**config.mk**
```make
export PLATFORM = ihp-sg13g2
export DESIGN_NAME = data_packing_unit
export DESIGN_NICKNAME = d
export VERILOG_FILES = /design/src/rtl/lebug_pkg.sv /design/src/rtl/pack_lane_buffer.sv /design/src/rtl/data_packing_unit.sv
export SDC_FILE = /design/constraint.sdc
export NUM_CORES = 2
export LEC_CHECK = 0
export ABC_AREA = 1
export BUFFER_PORTS_ARGS = -buffer_cell sg13g2_buf_2
export CORE_ASPECT_RATIO = 2
export CORE_MARGIN = 30
export CORE_UTILIZATION = 60
export CTS_BUF_LIST = sg13g2_buf_8
export DETAILED_ROUTE_END_ITERATION = 8
export GPL_TIMING_DRIVEN = 0
export MAX_ROUTING_LAYER = Metal4
export PLACE_DENSITY_LB_ADDON = 0.08
export SYNTH_ARGS = -nofsm -noshare
export SYNTH_HDL_FRONTEND = slang
export SYNTH_SLANG_ARGS = --single-unit
```
**constraint.sdc**
```tcl
create_clock -name clk -period 6.8 [get_ports clk]
set_clock_uncertainty 0.2 [all_clocks]
set_input_delay 0.34 -clock clk [delete_from_list [all_inputs] [get_ports clk]]
set_output_delay 0.34 -clock clk [all_outputs]
set_load 0.01 [all_outputs]
```
**src/rtl/lebug_pkg.sv**
```systemverilog
// Shared definitions for the vector trace pipeline: firmware opcodes and chain-id sizing.
package lebug_pkg;

  localparam logic [7:0] FW_PASS = 8'd0;
  localparam logic [7:0] FW_PACK = 8'd1;

  // A single chain still needs a one-bit id port.
  function automatic int unsigned chain_id_width(input int unsigned max_chains);
    return (max_chains > 1) ? $clog2(max_chains) : 1;
  endfunction

endpackage

```
**src/rtl/pack_lane_buffer.sv**
```systemverilog
// Per-chain pack buffer: collects lane-0 scalars into a dense N-lane vector.
// vec_o/count_o/full_o show the buffer as it would be after this cycle's write.
module pack_lane_buffer #(
  parameter int unsigned N          = 8,
  parameter int unsigned DATA_WIDTH = 32,
  localparam int unsigned CntW      = $clog2(N + 1)
) (
  input  logic                    clk,
  input  logic                    reset,
  input  logic                    write_i,
  input  logic [DATA_WIDTH-1:0]   scalar_i,
  input  logic                    flush_i,
  input  logic                    clear_i,
  output logic [N*DATA_WIDTH-1:0] vec_o,
  output logic [CntW-1:0]         count_o,
  output logic                    full_o
);

  logic [N*DATA_WIDTH-1:0] buf_q, buf_d;
  logic [CntW-1:0]         count_q, count_d;

  always_comb begin
    vec_o = buf_q;
    for (int i = 0; i < N; i++) begin
      if (write_i && (count_q == CntW'(i))) begin
        vec_o[i*DATA_WIDTH +: DATA_WIDTH] = scalar_i;
      end
    end
    count_o = count_q + CntW'(write_i);
    full_o  = (count_o == CntW'(N));
  end

  // The owner flushes on full, so count never rests at N.
  always_comb begin
    buf_d   = vec_o;
    count_d = count_o;
    if (flush_i || clear_i) begin
      buf_d   = '0;
      count_d = '0;
    end
  end

  always_ff @(posedge clk) begin
    if (reset) begin
      buf_q   <= '0;
      count_q <= '0;
    end else begin
      buf_q   <= buf_d;
      count_q <= count_d;
    end
  end

endmodule

```
**src/rtl/data_packing_unit.sv**
```systemverilog
// Packs per-chain lane-0 scalars into dense vectors ahead of the trace buffer.
// Define DATA_PACKING_OCCUPANCY_EN to add the lanes_valid_out occupancy port.
module data_packing_unit
  import lebug_pkg::*;
#(
  parameter int unsigned             N                  = 8,
  parameter int unsigned             DATA_WIDTH         = 32,
  parameter int unsigned             MAX_CHAINS         = 4,
  parameter logic [7:0]              PERSONAL_CONFIG_ID = 8'd0,
  parameter logic [MAX_CHAINS*8-1:0] INITIAL_FIRMWARE   = '0,
  localparam int unsigned            ChainW             = chain_id_width(MAX_CHAINS),
  localparam int unsigned            CntW               = $clog2(N + 1)
) (
  input  logic                    clk,
  input  logic                    reset,
  input  logic                    valid_in,
  input  logic                    eof_in,
  input  logic [ChainW-1:0]       chainId_in,
  input  logic                    tracing,
  input  logic [7:0]              configId,
  input  logic [7:0]              configData,
  input  logic [N*DATA_WIDTH-1:0] vector_in,
  output logic                    valid_out,
  output logic [N*DATA_WIDTH-1:0] vector_out,
`ifdef DATA_PACKING_OCCUPANCY_EN
  output logic [CntW-1:0]         lanes_valid_out,
`endif
  output logic                    eof_out,
  output logic [ChainW-1:0]       chainId_out
);

  logic [7:0]              firmware_q [MAX_CHAINS];
  logic [7:0]              firmware_d [MAX_CHAINS];
  logic [N*DATA_WIDTH-1:0] buf_vec    [MAX_CHAINS];
  logic [CntW-1:0]         buf_cnt    [MAX_CHAINS];
  logic [MAX_CHAINS-1:0]   buf_full, buf_wr, buf_flush, buf_clear;

  logic              chain_ok, pack_sel, emit_pack, cfg_wr;
  logic [ChainW-1:0] sel;

  logic                    valid_q, valid_d;
  logic [N*DATA_WIDTH-1:0] vector_q, vector_d;
  logic                    eof_q, eof_d;
  logic [ChainW-1:0]       chain_q, chain_d;

  always_comb begin
    chain_ok  = (32'(chainId_in) < MAX_CHAINS);
    sel       = chain_ok ? chainId_in : '0;
    pack_sel  = (firmware_q[sel] == FW_PACK);
    cfg_wr    = !tracing && chain_ok && (configId == PERSONAL_CONFIG_ID);
    // buf_cnt already includes a same-cycle scalar, so eof can flush it too.
    emit_pack = tracing && chain_ok && pack_sel &&
                (buf_full[sel] || (eof_in && (buf_cnt[sel] != '0)));
    for (int c = 0; c < MAX_CHAINS; c++) begin
      buf_wr[c]    = tracing && valid_in && chain_ok && pack_sel && (sel == ChainW'(c));
      buf_flush[c] = emit_pack && (sel == ChainW'(c));
      buf_clear[c] = cfg_wr && (sel == ChainW'(c));
    end
  end

  for (genvar c = 0; c < MAX_CHAINS; c++) begin : g_chain
    pack_lane_buffer #(
      .N          (N),
      .DATA_WIDTH (DATA_WIDTH)
    ) u_buf (
      .clk      (clk),
      .reset    (reset),
      .write_i  (buf_wr[c]),
      .scalar_i (vector_in[DATA_WIDTH-1:0]),
      .flush_i  (buf_flush[c]),
      .clear_i  (buf_clear[c]),
      .vec_o    (buf_vec[c]),
      .count_o  (buf_cnt[c]),
      .full_o   (buf_full[c])
    );
  end

  always_comb begin
    for (int c = 0; c < MAX_CHAINS; c++) begin
      firmware_d[c] = firmware_q[c];
    end
    if (cfg_wr) begin
      firmware_d[sel] = configData;
    end
  end

  always_ff @(posedge clk) begin
    if (reset) begin
      for (int c = 0; c < MAX_CHAINS; c++) begin
        firmware_q[c] <= INITIAL_FIRMWARE[c*8 +: 8];
      end
    end else begin
      for (int c = 0; c < MAX_CHAINS; c++) begin
        firmware_q[c] <= firmware_d[c];
      end
    end
  end

  // Unknown firmware values fall through to pass-through.
  always_comb begin
    valid_d  = 1'b0;
    vector_d = vector_q;
    eof_d    = eof_in;
    chain_d  = chainId_in;
    if (tracing && chain_ok) begin
      if (pack_sel) begin
        if (emit_pack) begin
          valid_d  = 1'b1;
          vector_d = buf_vec[sel];
        end
      end else if (valid_in) begin
        valid_d  = 1'b1;
        vector_d = vector_in;
      end
    end
  end

  always_ff @(posedge clk) begin
    if (reset) begin
      valid_q  <= 1'b0;
      vector_q <= '0;
      eof_q    <= 1'b0;
      chain_q  <= '0;
    end else begin
      valid_q  <= valid_d;
      vector_q <= vector_d;
      eof_q    <= eof_d;
      chain_q  <= chain_d;
    end
  end

`ifdef DATA_PACKING_OCCUPANCY_EN
  logic [CntW-1:0] lanes_q, lanes_d;

  always_comb begin
    lanes_d = '0;
    if (valid_d) begin
      lanes_d = pack_sel ? buf_cnt[sel] : CntW'(N);
    end
  end

  always_ff @(posedge clk) begin
    if (reset) begin
      lanes_q <= '0;
    end else begin
      lanes_q <= lanes_d;
    end
  end

  assign lanes_valid_out = lanes_q;
`endif

  assign valid_out   = valid_q;
  assign vector_out  = vector_q;
  assign eof_out     = eof_q;
  assign chainId_out = chain_q;

endmodule

```
# == Yosys cells after proc, flatten, opt, wreduce, memory -nomap -nowiden ==
# Memory sizes are Yosys's and may differ from the RTL's.
# Index checks and enable logic that the tools add are counted.
# classes
add_sub_neg,4
n_lt_le_gt_ge,3
eq_ne,37
muxes,57
bitwise_logic,6
reduce_logical,71
# ops
op,n
two-way mux 256 bit,5
two-way mux 32 bit,33
binary-select mux 256 bit (select 2 bit),1
"equality test 4 x 3 -> 1 bit, second input constant",16
logical AND 1 bit,51
two-way mux 8 bit,5
bitwise mux 32 bit,1
"equality test 4 x 2 -> 1 bit, second input constant",8
adder 4 x 1 -> 4 bit,4
demux 8 bit (select 2 bit),1
"equality test 4 x 1 -> 1 bit, second input constant",4
"equality test 4 bit, second input constant",4
zero test 4 bit,4
OR reduction 2 bit,5
binary-select mux 4 bit (select 2 bit),1
"equality test 8 x 1 -> 1 bit, second input constant",1
zero test 8 bit,1
two-way mux 4 bit,2
two-way mux 1 bit,7
logical OR 1 bit,5
"equality test 2 bit, second input constant",2
OR 1 bit,4
nonzero test 4 bit,1
">= comparator 3 bit, second input constant",1
11 further kinds,11
# word_totals
reg_bits,1300
ramBits,32
inputBits,279
out_inout_bits,260
word_cells,191
mem_count,1
# memory_table
memory,words,word_bits,read_ports,rd_clocked_by_memory_dff,write_ports,line,rtl
firmware_q,4,8,5,0,4,data_packing_unit.sv:32,logic [7:0] firmware_q [MAX_CHAINS];

# == Depth between registers and ports, before layout ==
# An unclocked memory read counts as a cell.
# depth
word_depth,15
mapped_depth,29
depth_no_buf,21

# == Hierarchy ==
# From an unflattened synthesis, not the netlist that was laid out.
# unflattened
cells_unflattened,10527
area_unflattened_um2,143447.0
# by_module_without_submodules
module,n_inst,cells_per_inst,area_each_um2,seq_area_each_um2
pack_lane_buffer,4,1729,24870.0,12737.1
data_packing_unit,1,3611,43967.1,14304.7

# == Worst setup path after synthesis ==
# Ideal clock, no wire load.
# synth_timing
path_type,input to register
from,input port chainId_in[1]
to,register vector_q[208] (netlist: vector_out[208])
setup_time_ps,119
t_arrival_ps,2249
t_required_ps,6481
path_slack_ps,4231
path_stages,27
path_buffers,7
cell_sequence,buf_8 > nor2_2 > buf_8 > nand2_2 > nand2_1 > nor2_2 > nor2_2 > nand3_1 > buf_2 > nor3_2 > nand2_2 > nor2_2 > nand3_1 > nand2_2 > nand2_2 > nor2_2 > nor2_2 > nand3_1 > nand3_1 > nand2_2 > buf_8 > nand2_2 > buf_8 > buf_16 > buf_8 > nand2b_2 > nor2b_2
# synth_between
elab_chain_len,14
word_cells_on_any_way,46
classes_between,add/sub: 4; eq/ne: 9; mux: 14; bitwise: 1; reduce/logical: 17; memory: 1
# synth_rtl
item,line,rtl
from (decl),data_packing_unit.sv:18,"input logic [ChainW-1:0] chainId_in,"
memory read (4 x 8 bit),--,
equality test 8 x 1 -> 1 bit,data_packing_unit.sv:49,pack_sel = (firmware_q[sel] == FW_PACK);
logical AND 1 bit (2 in a row),data_packing_unit.sv:55,buf_wr[c] = tracing && valid_in && chain_ok && pack_sel && (sel == ChainW'(c));
adder 4 x 1 -> 4 bit,pack_lane_buffer.sv:29,count_o = count_q + CntW'(write_i);
binary-select mux 4 bit (select 2 bit),data_packing_unit.sv:53,(buf_full[sel] || (eof_in && (buf_cnt[sel] != '0)));
two-way mux 4 bit (not written as such) (2 in a row),data_packing_unit.sv:53,
nonzero test 4 bit,data_packing_unit.sv:53,
logical AND 1 bit,data_packing_unit.sv:53,
logical OR 1 bit,data_packing_unit.sv:53,
logical AND 1 bit,data_packing_unit.sv:52,emit_pack = tracing && chain_ok && pack_sel &&
inequality test 2 x 1 -> 1 bit (no source line),--,
AND reduction 3 bit (no source line),--,
to (signal assigned),data_packing_unit.sv:126,vector_q <= vector_d;
to (decl),data_packing_unit.sv:42,"logic [N*DATA_WIDTH-1:0] vector_q, vector_d;"
# Parallel ways exist; a longest one is shown, timed or not. The select of a mux whose other input is x is not followed.
# A chain may end at the register's enable or synchronous reset.

# == Worst setup path in the final report ==
# layout_timing
from,input port chainId_in[1]
to,register vector_q[218] (netlist: vector_out[218])
# Same word-level chain as after synthesis.

==> metrics <==
status=finished, violations left; H-tree levels=5; final core occ=0.737; TritonCTS Buffers=216; clock share of power=0.273; Area growth syn-to-layout=22.4%; DRC viols=0; via count=77700; Core Footprint=211000 um2; crit path kind=input pin to flip-flop; placed insts=10900; antenna-violating nets left=0; Pwr Density=108 nW/um2; CTS tree=done; pin count of the biggest net entering global routing=17; distinct cell type count of the synthesized netlist=28; layout cell share with drive strength beyond 1=0.113; Reg power frac=0.636; Max FO, Critical Path=8; measured slew at the worst slew-check pin=976 ps; Slew HR=0.611; Fillers=9898; I/O Pins=between 500 and 600; Crit. Startpoint=chainId_in[1]; clk sinks=1332; PostCTS Resize Cnt=0; routability cong.=0.820; hold path start=vector_in[76]; nets=11600; vias in the first global route=69000; final cell count without fillers=11300; mapped cell area=127000 um2; mean area per synthesized cell=15.3 um2; crit end category=flip-flop; initial DRC count=12500; static leakage=4340 nW; Setup-failing EPs final=0; crit path DAT=4550 ps; antenna violations before repair=8; most common cell after layout, fill and taps aside=nand2_1; hold_ws=roughly 79 ps; Switch Pwr=3.24 mW; Die ar.=274000 um2; Clock Root Buffer=buf_8; post-DP HPWL=421000 um; failing checks=fanout limit; final worst path period share=0.641; number of synthesis warnings=1; num rows=172; most frequent cells in the layout=1369 x nand2_1, 1332 x dfrbpq_1, 1332 x tiehi, 1226 x buf_1, 1052 x nor2_1; Sw Ratio=0.192; tap cells=0; final setup margin=~2400 ps; Comb power frac=0.091; wire length per cell=48.0 um; synthesized flop and latch total=1332; sequential cell area=65300 um2; Die Ht=between 700 and 800 um; clock-pin transition on the worst setup and hold timing paths=about 30 ps; WL final=between 500000 and 600000 um; grt total ovfl=0; FMAX=230 MHz; clk buf depth=4; global-route wire length before repair=710000 um; peak supply drop=3.48 mV; Yosys top cell area share=0.513; RSZ-0062 raised after global routing=false; Mapped Cells=approximately 8300; Initial Utilization=0.602; most area-consuming cells after synthesis=dfrbpq_1 51%, nand2_1 7.8%, o21ai_1 6.9%; Worst Path Required=6990 ps; Multi-input gate area=52400 um2; Internal Power=13.6 mW; Clock Latency Late Sink=520 ps; TritonRoute pass-1 iters=9; vias per cell=6.85; RR Startpoint=firmware_q[2][7]$_SDFFE_PP0P_; die extent in x=386 um; CP startpoint kind=input pin; TNS Setup=0 ps; Seq/Total Area, Yosys=0.513; Worst Hold Class=input pin to flip-flop; Fin. Hold Viols=0; gr usage total=0.345; Max-Cap Viols=0; cell taking the most area after synthesis=dfrbpq_1; crit path time final=4360 ps; max-fanout violation count=2; max-slew violation count=0; Setup WS pre-CTS=2610 ps; IO Port Bufs=505
## layout make-up
type	instances	share of cell area
Sequential cell	1332	0.419
Tie cell	1332	0.0621
Antenna cell	7	0.000245
Inverter	131	0.00473
Multi-Input combinational cell	6071	0.337
Timing Repair Buffer	1441	0.0870
Buffer	803	0.0566
Clock buffer	223	0.0338
Clock inverter	1	0.0000699
## through the flow
| stage | power (mW) | cell area [um2] |
|---|---|---|
| global placement | 12.0 | 142000 |
| finish | 16.9 | 156000 |
| global route | 17.0 | 156000 |
| CTS | 16.6 | 156000 |
| floorplan | 11.5 | 137000 |
| detailed placement | 12.1 | 147000 |
## repair_timing
item	4_1_cts	5_1_grt
hold buffers	238	3
setup buffers	0	0
hold endpoints to repair	279	3
## cell usage after synthesis
cell,number
inv_4,4
nor3_1,21
nor2_1,1052
buf_2,105
tiehi,1
buf_8,87
dfrbpq_1,1332
nor4_1,2
nor3_2,5
buf_1,531
a22oi_1,63
nand2_1,1369
nand4_1,103
xnor2_1,3
buf_4,54
nor2b_1,819
nand3b_1,6
nand3_1,418
nand2b_2,235
buf_16,26
a21oi_1,543
inv_1,126
nand2b_1,425
o21ai_1,969
nor2_2,11
nor2b_2,19
inv_2,1
nand2_2,8
## final timing paths
path | slack [ps] | to | depth (start not counted)
worst max register to register | 2600 | vector_out[162]$_SDFFE_PP0P_ | 21
worst min-delay path | 80 | vector_out[76]$_SDFFE_PP0P_ | 6
worst min register to register | 90 | firmware_q[1][2]$_SDFFE_PP0P_ | 2
worst max-delay path | 2440 | vector_out[218]$_SDFFE_PP0P_ | 15
## power by group through the flow
stage / Sequential [mW] / Combinational, mW / Clock [mW]
5_1_grt: 10.7 / 1.55 / 4.74
4_1_cts: 10.7 / 1.40 / 4.45
3_5_place_dp: 10.8 / 1.30 / 0
3_3_place_gp: 10.8 / 1.17 / 0
6_report: 10.7 / 1.53 / 4.61
2_1_floorplan: 10.9 / 0.599 / 0
## kinds of logic after synthesis
| logic type | Yosys count | synth area share |
|---|---|---|
| AO/OA/AOI/OAI | 1575 | 0.113 |
| XOR/XNOR | 3 | 0.000342 |
| buffers and inverters | 934 | 0.0751 |
| flip-flops | 1332 | 0.513 |
| other | 1 | 0.0000570 |
| AND/OR/NAND/NOR | 4493 | 0.299 |
## flip-flops by register name, summed over array words and instances, names as in the netlist
register               flops
g_chain.u_buf.count_q     16
firmware_q                32
g_chain.u_buf.buf_q     1024
chainId_out                2
eof_out                    1
vector_out               256
valid_out                  1
## metal layers
metal,GRT usage,routed length [um]
Metal5,-,0
Metal4,0.0985,115000
Metal3,0.377,229000
Metal2,0.552,201000
## worst max-delay path, stage by stage
cell and delay [ps]:
dlygate4sd3_1 400, buf_8 110, nand2_1 40, buf_2 200, buf_1 440, buf_1 480, buf_1 220, buf_1 560
buf_1 350, buf_1 570, o21ai_1 220, o21ai_1 350, nand3_1 150, nand2_1 60, nor2b_1 30
Power figures use the tool's default switching activity.
